`src/rtl/load_pkg.sv`:
```
// Shared encodings for the load alignment unit: access sizes and FSM states.
`default_nettype none

package load_pkg;

    localparam logic [1:0] SZ_B = 2'd0;
    localparam logic [1:0] SZ_H = 2'd1;
    localparam logic [1:0] SZ_W = 2'd2;
    localparam logic [1:0] SZ_D = 2'd3;

    typedef enum logic [2:0] {
        ST_IDLE  = 3'd0,
        ST_REQ0  = 3'd1,
        ST_WAIT0 = 3'd2,
        ST_REQ1  = 3'd3,
        ST_WAIT1 = 3'd4,
        ST_RESP  = 3'd5
    } state_e;

endpackage

`default_nettype wire

```
`src/rtl/load_extract.sv`:
```
// Selects the addressed bytes from a two-word window and sign/zero-extends them.
`default_nettype none

module load_extract
    import load_pkg::*;
#(
    parameter int XLEN = 32
) (
    input  logic [2*XLEN-1:0]         pair_i,
    input  logic [$clog2(XLEN/8)-1:0] offset_i,
    input  logic [1:0]                size_i,
    input  logic                      unsigned_i,
    output logic [XLEN-1:0]           data_o
);

    logic [XLEN-1:0] w_low;
    logic [XLEN-1:0] w_mask;
    logic            w_sign;

    assign w_low = XLEN'(pair_i >> {offset_i, 3'b000});

    // A full-width access leaves ~mask at zero, so unsigned_i has no effect there.
    always_comb begin
        w_mask = '1;
        w_sign = w_low[XLEN-1];
        case (size_i)
            SZ_B: begin
                w_mask = XLEN'(8'hFF);
                w_sign = w_low[7];
            end
            SZ_H: begin
                w_mask = XLEN'(16'hFFFF);
                w_sign = w_low[15];
            end
            SZ_W: begin
                w_mask = XLEN'(32'hFFFF_FFFF);
                w_sign = w_low[31];
            end
            default: begin
                w_mask = '1;
                w_sign = w_low[XLEN-1];
            end
        endcase
    end

    assign data_o = (w_low & w_mask) | ((w_sign && !unsigned_i) ? ~w_mask : '0);

endmodule

`default_nettype wire

```
`src/rtl/load_align_unit.sv`:
```
// Single-outstanding load unit: aligned word fetches, optional two-beat split
// for word-crossing loads, and extended writeback with a ready/valid handshake.
`default_nettype none

module load_align_unit
    import load_pkg::*;
#(
    parameter int XLEN             = 32,
    parameter bit ALLOW_MISALIGNED = 1'b1
) (
    input  logic            clk,
    input  logic            rst,
    input  logic            req_valid,
    output logic            req_ready,
    input  logic [XLEN-1:0] req_addr,
    input  logic [1:0]      req_size,
    input  logic            req_unsigned,
    input  logic [4:0]      req_rd,
    output logic            mem_req_valid,
    input  logic            mem_req_ready,
    output logic [XLEN-1:0] mem_addr,
    input  logic            mem_resp_valid,
    input  logic [XLEN-1:0] mem_resp_data,
    output logic            wb_valid,
    output logic [XLEN-1:0] wb_data,
    output logic [4:0]      wb_rd,
    output logic            wb_err,
    input  logic            wb_ready
);

    localparam int NBYTES = XLEN / 8;
    localparam int OFF_W  = $clog2(NBYTES);

    if (XLEN != 32 && XLEN != 64) begin : g_xlen_check
        $error("load_align_unit: XLEN must be 32 or 64");
    end

    state_e            state_q, state_d;
    logic [OFF_W-1:0]  off_q, off_d;
    logic [1:0]        size_q, size_d;
    logic              uns_q, uns_d;
    logic [4:0]        rd_q, rd_d;
    logic              cross_q, cross_d;
    logic [XLEN-1:0]   lo_q, lo_d;
    logic [XLEN-1:0]   hi_q, hi_d;
    logic [XLEN-1:0]   mem_addr_q, mem_addr_d;
    logic [XLEN-1:0]   wb_data_q, wb_data_d;
    logic              wb_err_q, wb_err_d;

    logic [OFF_W-1:0]  w_req_off;
    logic [4:0]        w_req_end;
    logic              w_req_cross;
    logic              w_req_illegal;
    logic [XLEN-1:0]   w_ext_lo;
    logic [XLEN-1:0]   w_ext_hi;
    logic [XLEN-1:0]   w_ext_data;

    assign w_req_off     = req_addr[OFF_W-1:0];
    assign w_req_end     = 5'(w_req_off) + (5'd1 << req_size);
    assign w_req_cross   = w_req_end > 5'(NBYTES);
    assign w_req_illegal = (req_size == SZ_D && XLEN == 32) || (w_req_cross && !ALLOW_MISALIGNED);

    // Bypass the arriving beat so the result is ready in the same cycle it lands.
    assign w_ext_lo = (state_q == ST_WAIT0) ? mem_resp_data : lo_q;
    assign w_ext_hi = (state_q == ST_WAIT1) ? mem_resp_data : hi_q;

    load_extract #(
        .XLEN (XLEN)
    ) u_extract (
        .pair_i     ({w_ext_hi, w_ext_lo}),
        .offset_i   (off_q),
        .size_i     (size_q),
        .unsigned_i (uns_q),
        .data_o     (w_ext_data)
    );

    always_comb begin
        state_d    = state_q;
        off_d      = off_q;
        size_d     = size_q;
        uns_d      = uns_q;
        rd_d       = rd_q;
        cross_d    = cross_q;
        lo_d       = lo_q;
        hi_d       = hi_q;
        mem_addr_d = mem_addr_q;
        wb_data_d  = wb_data_q;
        wb_err_d   = wb_err_q;
        case (state_q)
            ST_IDLE: begin
                if (req_valid) begin
                    off_d   = w_req_off;
                    size_d  = req_size;
                    uns_d   = req_unsigned;
                    rd_d    = req_rd;
                    cross_d = w_req_cross;
                    if (w_req_illegal) begin
                        wb_data_d = '0;
                        wb_err_d  = 1'b1;
                        state_d   = ST_RESP;
                    end else begin
                        wb_err_d   = 1'b0;
                        mem_addr_d = {req_addr[XLEN-1:OFF_W], {OFF_W{1'b0}}};
                        state_d    = ST_REQ0;
                    end
                end
            end
            ST_REQ0: begin
                if (mem_req_ready) state_d = ST_WAIT0;
            end
            ST_WAIT0: begin
                if (mem_resp_valid) begin
                    lo_d = mem_resp_data;
                    if (cross_q) begin
                        mem_addr_d = mem_addr_q + XLEN'(NBYTES);
                        state_d    = ST_REQ1;
                    end else begin
                        wb_data_d = w_ext_data;
                        state_d   = ST_RESP;
                    end
                end
            end
            ST_REQ1: begin
                if (mem_req_ready) state_d = ST_WAIT1;
            end
            ST_WAIT1: begin
                if (mem_resp_valid) begin
                    hi_d      = mem_resp_data;
                    wb_data_d = w_ext_data;
                    state_d   = ST_RESP;
                end
            end
            ST_RESP: begin
                if (wb_ready) state_d = ST_IDLE;
            end
            default: state_d = ST_IDLE;
        endcase
    end

    always_ff @(posedge clk or posedge rst) begin
        if (rst) begin
            state_q    <= ST_IDLE;
            off_q      <= '0;
            size_q     <= '0;
            uns_q      <= 1'b0;
            rd_q       <= '0;
            cross_q    <= 1'b0;
            lo_q       <= '0;
            hi_q       <= '0;
            mem_addr_q <= '0;
            wb_data_q  <= '0;
            wb_err_q   <= 1'b0;
        end else begin
            state_q    <= state_d;
            off_q      <= off_d;
            size_q     <= size_d;
            uns_q      <= uns_d;
            rd_q       <= rd_d;
            cross_q    <= cross_d;
            lo_q       <= lo_d;
            hi_q       <= hi_d;
            mem_addr_q <= mem_addr_d;
            wb_data_q  <= wb_data_d;
            wb_err_q   <= wb_err_d;
        end
    end

    assign req_ready     = (state_q == ST_IDLE);
    assign mem_req_valid = (state_q == ST_REQ0) || (state_q == ST_REQ1);
    assign mem_addr      = mem_addr_q;
    assign wb_valid      = (state_q == ST_RESP);
    assign wb_data       = wb_data_q;
    assign wb_rd         = rd_q;
    assign wb_err        = wb_err_q;

endmodule

`default_nettype wire

```
`config.mk`:
```
export PLATFORM = ihp-sg13g2
export DESIGN_NAME = load_align_unit
export DESIGN_NICKNAME = d
export VERILOG_FILES = /design/src/rtl/load_pkg.sv /design/src/rtl/load_extract.sv /design/src/rtl/load_align_unit.sv
export SDC_FILE = /design/constraint.sdc
export NUM_CORES = 1
export LEC_CHECK = 0
export BUFFER_PORTS_ARGS = -buffer_cell sg13g2_buf_4
export CORE_AREA = 30 30 198 201
export CTS_CLUSTER_DIAMETER = 200
export DETAILED_ROUTE_END_ITERATION = 10
export DIE_AREA = 0 0 228 231
export PLACE_DENSITY = 0.86
export SYNTH_ARGS = -nofsm -noshare
export SYNTH_HDL_FRONTEND = slang
export SYNTH_SLANG_ARGS = --single-unit
export TNS_END_PERCENT = 5
```
`constraint.sdc`:
```
create_clock -name clk -period 3 [get_ports clk]
set_clock_uncertainty 0.2 [all_clocks]
set_input_delay 0.3 -clock clk [delete_from_list [all_inputs] [get_ports clk]]
set_output_delay 0.3 -clock clk [all_outputs]
set_load 0.05 [all_outputs]
```
Yosys cells after proc, flatten, opt, wreduce, memory -nomap -nowiden
Cells that the tools add are included.
Word-level totals
  bits in registers: 143
  input bits: 78
  word-level logic and storage cells: 75
Operators by class
  reductions and logical operators: 13
  shifts and indexed selects: 2
  bitwise gates (word level): 3
  equal/unequal tests: 17
  add/subtract/negate cells: 2
  muxes and demuxes: 26
  order comparisons: 1
Operator list (count)
  32-bit 2-to-1 mux: 12
  32-bit case mux with 2 select lines: 2
  32-bit case mux with 3 select lines: 1
  64-bit by 5-bit right shift with 32-bit output: 1
  32-bit by 3-bit adder with 32-bit output (second input constant): 1
  32-bit bitwise AND: 1
  32-bit inverter: 1
  32-bit OR: 1
  3-bit 2-to-1 mux: 8
  3-bit case mux with 6 select lines: 1
  2-bit inequality test (second input constant): 8
  6-bit AND reduction: 2
  3-bit by 2-bit == test with 1-bit output (second input constant): 2
  3-bit == test (second input constant): 2
  2-bit AND reduction: 3
  2-bit by 5-bit adder with 5-bit output: 1
  5-bit by 3-bit > comparator with 1-bit output (second input constant): 1
  5-bit AND reduction: 1
  1-bit by 2-bit left shift with 5-bit output (first input constant): 1
  2-bit by 1-bit inequality test with 1-bit output (second input constant): 2
  3-bit by 1-bit == test with 1-bit output (second input constant): 1
  3-bit logical NOT: 1
  3-bit nonzero test: 1
  2-bit by 1-bit == test with 1-bit output (second input constant): 1
  other kinds (8): 8

Logic depth before layout (Yosys ltp)
Gate-level depths: netlist of the first run.
  word-level depth: 10
  depth in mapped cells: 9

By module
A second synthesis of the first run with hierarchy kept.
Second synthesis, totals
  cells, all modules: 775
  area, all modules: 15011.8 µm²
By module, submodules not included
  load_align_unit: instances 1, cells an instance 682, area each 13003.3 µm²
  load_extract: instances 1, cells an instance 93, area each 2008.5 µm²

Worst setup path after synthesis of the first run
OpenSTA, ideal clock, no wires.
  path type: register to register
  start point: register state_q[2]
  end point: register mem_addr_q[31] (netlist: mem_addr[31])
  arrival time: 1336 ps
  path buffers: 3
  slack: 1341 ps
  period minus slack after synthesis: 1659 ps
  stages on the path, launching flop included: 9
  path through: dfrbpq_1 > buf_16 > nor3_2 > nand3_1 > buf_2 > and2_1 > buf_1 > or4_1 > nand4_1
Between the ends
  longest elaborated chain between the ends: 3
  elaborated cells on any way between the ends: 9
Ends and longest elaborated chain
  from (decl): RTL line load_align_unit.sv:38  | state_e state_q, state_d;
  from (signal assigned): RTL line load_align_unit.sv:154  | state_q <= state_d;
  3-bit logical NOT (*)
  named net req_ready: RTL line load_align_unit.sv:14  | output logic req_ready,
  2-bit inequality test (no source line) or 2-bit nonzero test (tied branches)
  5-bit AND reduction (no source line)
  to (signal assigned): RTL line load_align_unit.sv:162  | mem_addr_q <= mem_addr_d;
  to (decl): RTL line load_align_unit.sv:46  | logic [XLEN-1:0] mem_addr_q, mem_addr_d;
The timed path passes the listed nets; every way through them passes the cells marked *.
A chain may end at the register's enable or synchronous reset.

Worst setup path after layout of the first run
  start point: register state_q[1]
  end point: register wb_data_q[1] (netlist: wb_data[1])
Between the ends
  longest elaborated chain between the ends: 10
  elaborated cells on any way between the ends: 22
Ends and longest elaborated chain
  3-bit by 2-bit == test with 1-bit output or 3-bit == test (tied branches): RTL line load_align_unit.sv:64, load_align_unit.sv:89, load_align_unit.sv:65
  32-bit 2-to-1 mux, on equally long branches: RTL line load_align_unit.sv:64, load_align_unit.sv:65
  64-bit by 5-bit right shift with 32-bit output: RTL line load_extract.sv:20  | assign w_low = XLEN'(pair_i >> {offset_i, 3'b000});
  1-bit case mux with 2 select lines: RTL line load_extract.sv:26  | case (size_i)
  1-bit logical AND: RTL line load_extract.sv:46  | assign data_o = (w_low & w_mask) | ((w_sign && !unsigned_i) ? ~w_mask : '0);
  32-bit 2-to-1 mux: RTL line load_extract.sv:46
  32-bit OR: RTL line load_extract.sv:46
  32-bit 2-to-1 mux: RTL line load_align_unit.sv:114  | if (cross_q) begin
  32-bit 2-to-1 mux: RTL line load_align_unit.sv:112  | if (mem_resp_valid) begin
  32-bit case mux with 3 select lines: RTL line load_align_unit.sv:89  | case (state_q)
  to (signal assigned): RTL line load_align_unit.sv:163  | wb_data_q <= wb_data_d;
  to (decl): RTL line load_align_unit.sv:47  | logic [XLEN-1:0] wb_data_q, wb_data_d;
Parallel ways exist; a longest one is shown, timed or not. The select of a mux whose other input is x is not followed.

==> results of run 1 <==
[cells by family (layout without fill, tap and decap cells)]
logic type / after synthesis / count (layout) / synth area share (%)
and+or+nand+nor: 260 / 260 / 17.6
buffers and inverters: 101 / 397 / 7.28
DFF: 133 / 133 / 45.5
AOI/OAI and AO/OA: 147 / 147 / 10.2
muxes: 112 / 112 / 19.5
other: 1 / 2 / 0.0506
[path summary, 6_finish.rpt]
check,start,endpoint,cells after the start
hold / removal,req_addr[25],mem_addr[25],4
setup / recovery,state_q[1],wb_data[1],7
setup reg to reg,state_q[1],wb_data[1],7
max in group asynchronous,rst,lo_q[20],5
hold reg to reg,wb_err,wb_err,2
min in group asynchronous,rst,mem_addr[7],2
[where the power goes]
part	total [µW]	internal, µW	switching [µW]
Clock	2250	1580	661
Sequential	3960	3470	484
Combinational	3630	1670	1960
Total	9830	6730	3100
[layout make-up]
class	count	area (µm²)	area share (%)
multi-input cells	519	6770	35.7
flip-flops and latches	133	6520	34.3
repair buffers	319	4020	21.2
clock buffers	49	1500	7.93
inverters	24	131	0.688
clock inverters	5	27.2	0.143
tie cells	2	14.5	0.0765
[repair_timing]
action,in CTS,in global routing
endpoints found under the setup margin,0,0
hold buffers,69,0
gates resized for setup,0,0
endpoints found under the hold margin,95,0
[metrics by stage]
| step | total power, µW | std cells | setup slack, ns |
|---|---|---|---|
| finish | 9830 | 1051 | 0.737 |
| global route | 10200 | 1051 | 0.677 |
| CTS | 9800 | 1051 | 0.885 |
| detailed placement | 7460 | 928 | 0.909 |
| global placement | 7380 | 928 | 0.915 |
| floorplan | 6490 | 755 | 0.0197 |
[metal layers]
layer | wire (µm) | share of wire (%) | track usage (%) | vias to the layer above
Metal1 | - | - | - | 3550
Metal2 | 18800 | 50 | 23.3 | 3541
Metal3 | 15900 | 43 | 14.2 | 402
Metal4 | 2560 | 6.9 | 0.531 | 6
Metal5 | 26 | 0.070 | 0 | -
[worst max-delay path, stage by stage, from the launching register on]
cell and delay, ns:
sg13g2_dfrbpq_1 0.28, sg13g2_buf_1 0.21, sg13g2_nor2b_2 0.21, sg13g2_a21oi_2 0.13, sg13g2_buf_1 0.15, sg13g2_nor3_1 0.65, sg13g2_a22oi_1 0.21, sg13g2_nand2_1 0.09
[cell usage after synthesis]
library cell	number	area, µm²
sg13g2_dfrbpq_1	133	6520
sg13g2_mux2_1	74	1340
sg13g2_nand2_1	60	435
sg13g2_a21oi_1	51	463
sg13g2_o21ai_1	45	408
sg13g2_mux4_1	38	1450
sg13g2_a22oi_1	37	401
sg13g2_nand4_1	37	403
sg13g2_buf_2	34	308
sg13g2_nand3_1	31	281
sg13g2_inv_1	24	131
sg13g2_nor4_1	24	261
sg13g2_nor2_1	23	167
sg13g2_buf_1	17	123
sg13g2_buf_4	17	247
sg13g2_nand2b_1	17	154
sg13g2_nor3_1	13	118
sg13g2_or2_1	12	109
sg13g2_a21o_1	9	114
sg13g2_buf_8	8	189
sg13g2_and3_1	7	88.9
sg13g2_and4_1	6	87.1
sg13g2_nor4_2	6	131
sg13g2_and2_1	5	45.4
sg13g2_nor2b_1	5	45.4
sg13g2_a221oi_1	4	58.1
sg13g2_nor3_2	3	49.0
sg13g2_or3_1	3	38.1
sg13g2_and3_2	2	25.4
sg13g2_nor2b_2	2	25.4
sg13g2_or4_1	2	29.0
sg13g2_a21oi_2	1	14.5
sg13g2_buf_16	1	45.4
sg13g2_nand2_2	1	10.9
sg13g2_nand3b_1	1	12.7
sg13g2_tielo	1	7.26
[state kept, by name, indices dropped and copies added, names as in the netlist]
name,flops
cross_q,1
hi_q,24
lo_q,32
mem_addr,30
off_q,2
size_q,2
state_q,3
uns_q,1
wb_data,32
wb_err,1
wb_rd,5
==> run summary, run 1 <==
- most used cells in the layout excluding fill and tap cells: sg13g2_buf_4, sg13g2_dfrbpq_1, sg13g2_buf_1, sg13g2_mux2_1, sg13g2_dlygate4sd3_1
- post-route antenna net violation count: 0
- post-CTS setup buffers: 0
- number of pins with negative max-slew slack in the final report: 0
- htree depth: 5
- number of port buffers: 148
- total count of hold-check failures in the final report: 0
- upper clock frequency limit: 442 MHz
- number of max-cap violations: 0
- Lkg Pwr: 0.786 µW
- antenna diode count: 0
- highest net fanout along the worst path: 8
- initial core utilization: 50.3%
- share of the core filled with cells in the final layout: 66.6%
- Reg2Reg Setup Slack: 0.74 ns
- CP endpoint kind: flip-flop
- max-slew headroom at the worst pin: 67.7%
- register bit total from synthesis: 133
- number of antenna violations at the first check in global routing: 0
- worst voltage drop across the vdd grid: 13.7 mV
- hold slack: 0.0337 ns
- Vias: 7499
- register area share after synthesis: 45.5%
- wire length of the first global-routing pass: 55600 µm
- gp weighted congestion: 0.540
- Pre-antenna DRT Iters: 5
- power per cell area: 518 nW/µm²
- total standard cell area after synthesis: 14300 µm²
- average wire per standard cell: 35.5 µm
- signed area change from the synthesized netlist to the final layout: 32.4%
- top-level I/O count: 151
- Avg Cell Area, Syn: 19.0 µm²
- share of post-route cells with drive strength above 1: 20.2%
- RSZ-0062 raised after global routing: false
- post-synthesis cell type count: 36
- clock slew seen by the registers of the worst setup and hold paths: 0.02 ns
- layout net count: 1126
- data required time at the worst endpoint: 3.04 ns
- clock tree buffer depth: 3
- number of well taps: 0
- width of the die: 228 µm
- die span in y: 231 µm
- aggregate routed wire length: 37300 µm
- slew at the pin closest to its max-slew limit: 0.809 ns
- min-delay worst type: primary input to flip-flop
- final setup vio count: 0
- number of fillers in the final layout: 1231
- number of global-route vias before repair: 7371
- clock root buffer: sg13g2_buf_8
- CTS tree: done
- run status: finished with violations
- Initial DRC Count: 486
- clock insertion delay at the later pin of the skew report: 0.38 ns
- Finished Cell Area: 19000 µm²
- via/cell ratio: 7.14
- number of buffers created by CTS: 49
- Placed Instance Area: 16300 µm²
- die outline area: 52700 µm²
- CP startpoint kind: flip-flop
- total negative slack for setup checks: 0 ns
- final critical path time including I/O delays and setup: 2.26 ns
- max-fanout violation count: 1
- Congestion Overflow GR: 0
- core area: 28500 µm²
- aggregate global-route resource usage: 9.27%
- Num Clock Sinks: 133
- post-detailed-route DRC marker count: 0
- most frequent standard cell in the layout excluding fill and tap cells: sg13g2_buf_4
- yosys warns: 1
- largest net degree at the start of global routing: 17
- type of the setup path with the least slack: flip-flop to flip-flop
- violated checks: max-fanout violations
- arrival time worst endpoint: 2.30 ns
- cell count after synthesis: 754
- placement row count: 45
- detailed placer's ending HPWL: 27800 µm
- final cycle utilization of the critical path: 75.4%
(Power assumes the default switching activity.)
==> run 2: changes to the inputs <==
- CORE_AREA: 30 30 198 201 -> 30 30 193 196
- DIE_AREA: 0 0 228 231 -> 0 0 223 226
- PLACE_DENSITY: 0.86 -> 0.87
- clock period: 3 -> 2.3 ns (I/O delays scaled with it)
==> run 2 against run 1 <==
  * The flow still finishes with violations (max-fanout violations)
  * Utilization rose by 5.8 points
  * Largest power group unchanged
  * Setup slack got worse by 0.54 ns
  * Non-clock buffer count rose by 13
  * Combinational power rose by 33%
  * Critical path depth fell by 1
  * Count of clock-buffer cells in the layout did not move
  * Die area fell by 4.3%
  * Wire length rose by 3.4%
  * Power rose by 31%
  * Clock power rose by 31%
  * Largest cell class unchanged
==> run summary, run 2 (same netlist as run 1, synthesis figures left out) <==
- Num Clock Sinks: 133, unchanged
- relative contribution of the clock network to total power: 22.8%, about the same
- internal power of the cells: 8800 µW, was 6730 µW
- number of pins with negative max-slew slack in the final report: 0, unchanged
- Congestion Overflow GR: 0, unchanged
- worst voltage drop across the vdd grid: 15.0 mV, was 13.7 mV
- placement row count: 43, was 45
- gp weighted congestion: 0.579, was 0.540
- Pre-antenna DRT Iters: 4, was 5
- run status: finished with violations, unchanged
- CTS tree: done, unchanged
- aggregate global-route resource usage: 9.98%, was 9.27%
- die outline area: 50400 µm², was 52700 µm²
- RSZ-0062 raised after global routing: false, unchanged
- number of antenna violations at the first check in global routing: 0, unchanged
- most used cells in the layout excluding fill and tap cells: sg13g2_buf_4, sg13g2_dfrbpq_1, sg13g2_buf_1, sg13g2_mux2_1, sg13g2_dlygate4sd3_1, unchanged
- Finished Cell Area: 19100 µm², was 19000 µm²
- number of max-cap violations: 0, unchanged
- data required time at the worst endpoint: 1.87 ns, was 3.04 ns
- largest net degree at the start of global routing: 17, unchanged
- detailed placer's ending HPWL: 28200 µm, was 27800 µm
- width of the die: 223 µm, was 228 µm
- arrival time worst endpoint: 1.68 ns, was 2.30 ns
- min-delay worst type: primary input to flip-flop, unchanged
- number of global-route vias before repair: 7431, was 7371
- aggregate routed wire length: 38600 µm, was 37300 µm
- type of the setup path with the least slack: flip-flop to primary output, was flip-flop to flip-flop
- max-fanout violation count: 1, unchanged
- most frequent standard cell in the layout excluding fill and tap cells: sg13g2_buf_4, unchanged
- CP endpoint kind: primary output, was flip-flop
- htree depth: 5, unchanged
- CP startpoint kind: flip-flop, unchanged
- final critical path time including I/O delays and setup: 2.11 ns
- final setup vio count: 0, unchanged
- highest net fanout along the worst path: 8, unchanged
- routed length on Metal3: 16300 µm, was 15900 µm
- hold slack: 0.0316 ns, was 0.0337 ns
- clock insertion delay at the later pin of the skew report: 0.37 ns, was 0.38 ns
- die span in y: 226 µm, was 231 µm
- via/cell ratio: 7.10, was 7.14
- slew at the pin closest to its max-slew limit: 0.501 ns, was 0.809 ns
- relative contribution of combinational cells to total power: 37.3%, was 36.9%
- total negative slack for setup checks: 0 ns, unchanged
- max-slew headroom at the worst pin: 80.0%, was 67.7%
- Metal2 Routed Length: 19400 µm, was 18800 µm
- core area: 26400 µm², was 28500 µm²
- total count of hold-check failures in the final report: 0, unchanged
- post-detailed-route DRC marker count: 0, unchanged
- Lkg Pwr: 0.648 µW, was 0.786 µW
- share of post-route cells with drive strength above 1: 21.1%, was 20.2%
- layout net count: 1139, was 1126
- clock slew seen by the registers of the worst setup and hold paths: 0.03 ns, was 0.02 ns
- antenna diode count: 0, unchanged
- number of port buffers: 148, unchanged
- number of buffers created by CTS: 49, unchanged
- clock tree buffer depth: 3, unchanged
- total Metal4 wirelength after detailed routing: 2850 µm, was 2560 µm
- top-level I/O count: 151, unchanged
- initial core utilization: 54.2%, was 50.3%
- signed area change from the synthesized netlist to the final layout: 33.5%, was 32.4%
- number of well taps: 0, unchanged
- Resize count post-CTS: 0, unchanged
- upper clock frequency limit: 475 MHz
- switching power summed over all nets: 4090 µW, was 3100 µW
- Initial DRC Count: 649, was 486
- sequential share of power: 39.9%, was 40.2%
- violated checks: max-fanout violations, unchanged
- Placed Instance Area: 16400 µm², was 16300 µm²
- fraction of power spent switching nets: 31.7%, was 31.5%
- uppermost routed layer: Metal5, unchanged
- final cycle utilization of the critical path: 91.5%
- Vias: 7553, was 7499
- power per cell area: 674 nW/µm², was 518 nW/µm²
- average wire per standard cell: 36.3 µm, was 35.5 µm
- post-route antenna net violation count: 0, unchanged
- clock root buffer: sg13g2_buf_8, unchanged
- wire length of the first global-routing pass: 56900 µm, was 55600 µm
-- run 2: cell count changes in the layout (fill, tap and decap cells not counted) --
cell,delta
sg13g2_buf_1,-3
sg13g2_dlygate4sd3_1,+5
sg13g2_inv_1,-1
sg13g2_buf_2,+11
sg13g2_inv_2,+1
-- run 2: power by group through the flow --
stage / Clock, µW / Combinational (µW) / Sequential, µW
after global placement: 0 / 4530 / 5100
after detailed placement: 0 / 4620 / 5140
after CTS: 2940 / 4750 / 5130
final: 2940 / 4810 / 5150
after global routing: 3060 / 5090 / 5240
after floorplan: 0 / 2820 / 5630
-- run 2: cell type report --
cell class | instances | area, µm²
clock buffers | 49 | 1500
clock inverters | 5 | 27.2
fillers | 1070 | 7310
inverters | 24 | 132
multi-input cells | 519 | 6770
flip-flops and latches | 133 | 6520
tie cells | 2 | 14.5
repair buffers | 332 | 4170
-- run 2: final timing paths --
kind                       cells past startpoint           to  startpoint  slack (ns)
min in group asynchronous                      3     lo_q[24]         rst        0.30
max in group asynchronous                      6     off_q[1]         rst        0.94
setup reg to reg                               8  wb_data[19]  state_q[0]        0.22
hold reg to reg                                2       wb_err      wb_err        0.09
hold / removal                                 4   state_q[0]    wb_ready        0.03
setup / recovery                               6     wb_valid  state_q[0]        0.19
-- run 2: timing repair --
action,in CTS,in global routing
setup buffers,0,0
hold buffers,74,0
endpoints found under the hold margin,101,0
-- run 2: metal layers --
layer / track usage [%] / up-vias
Metal5: 0 / -
Metal3: 14.8 / 424
Metal1: - / 3575
Metal2: 25.5 / 3548
Metal4: 0.704 / 6
-- run 2: stage by stage --
stage / power (µW) / instances / utilization [%] / setup slack (ns)
after floorplan: 8450 / 755 / - / 0.500
after global placement: 9630 / 936 / 62.0 / 0.347
after detailed placement: 9750 / 936 / 62.0 / 0.285
after CTS: 12800 / 1064 / 72.4 / 0.195
after global routing: 13400 / 1064 / 72.4 / 0.0984
final: 12900 / 1064 / 72.4 / 0.195
-- run 2: worst max-delay path, cell delays in order, from the launching register on --
cell,delay [ns]
sg13g2_dfrbpq_1,0.25
sg13g2_buf_1,0.19
sg13g2_buf_1,0.23
sg13g2_inv_1,0.16
sg13g2_buf_1,0.18
sg13g2_nor2_1,0.13
sg13g2_buf_4,0.16
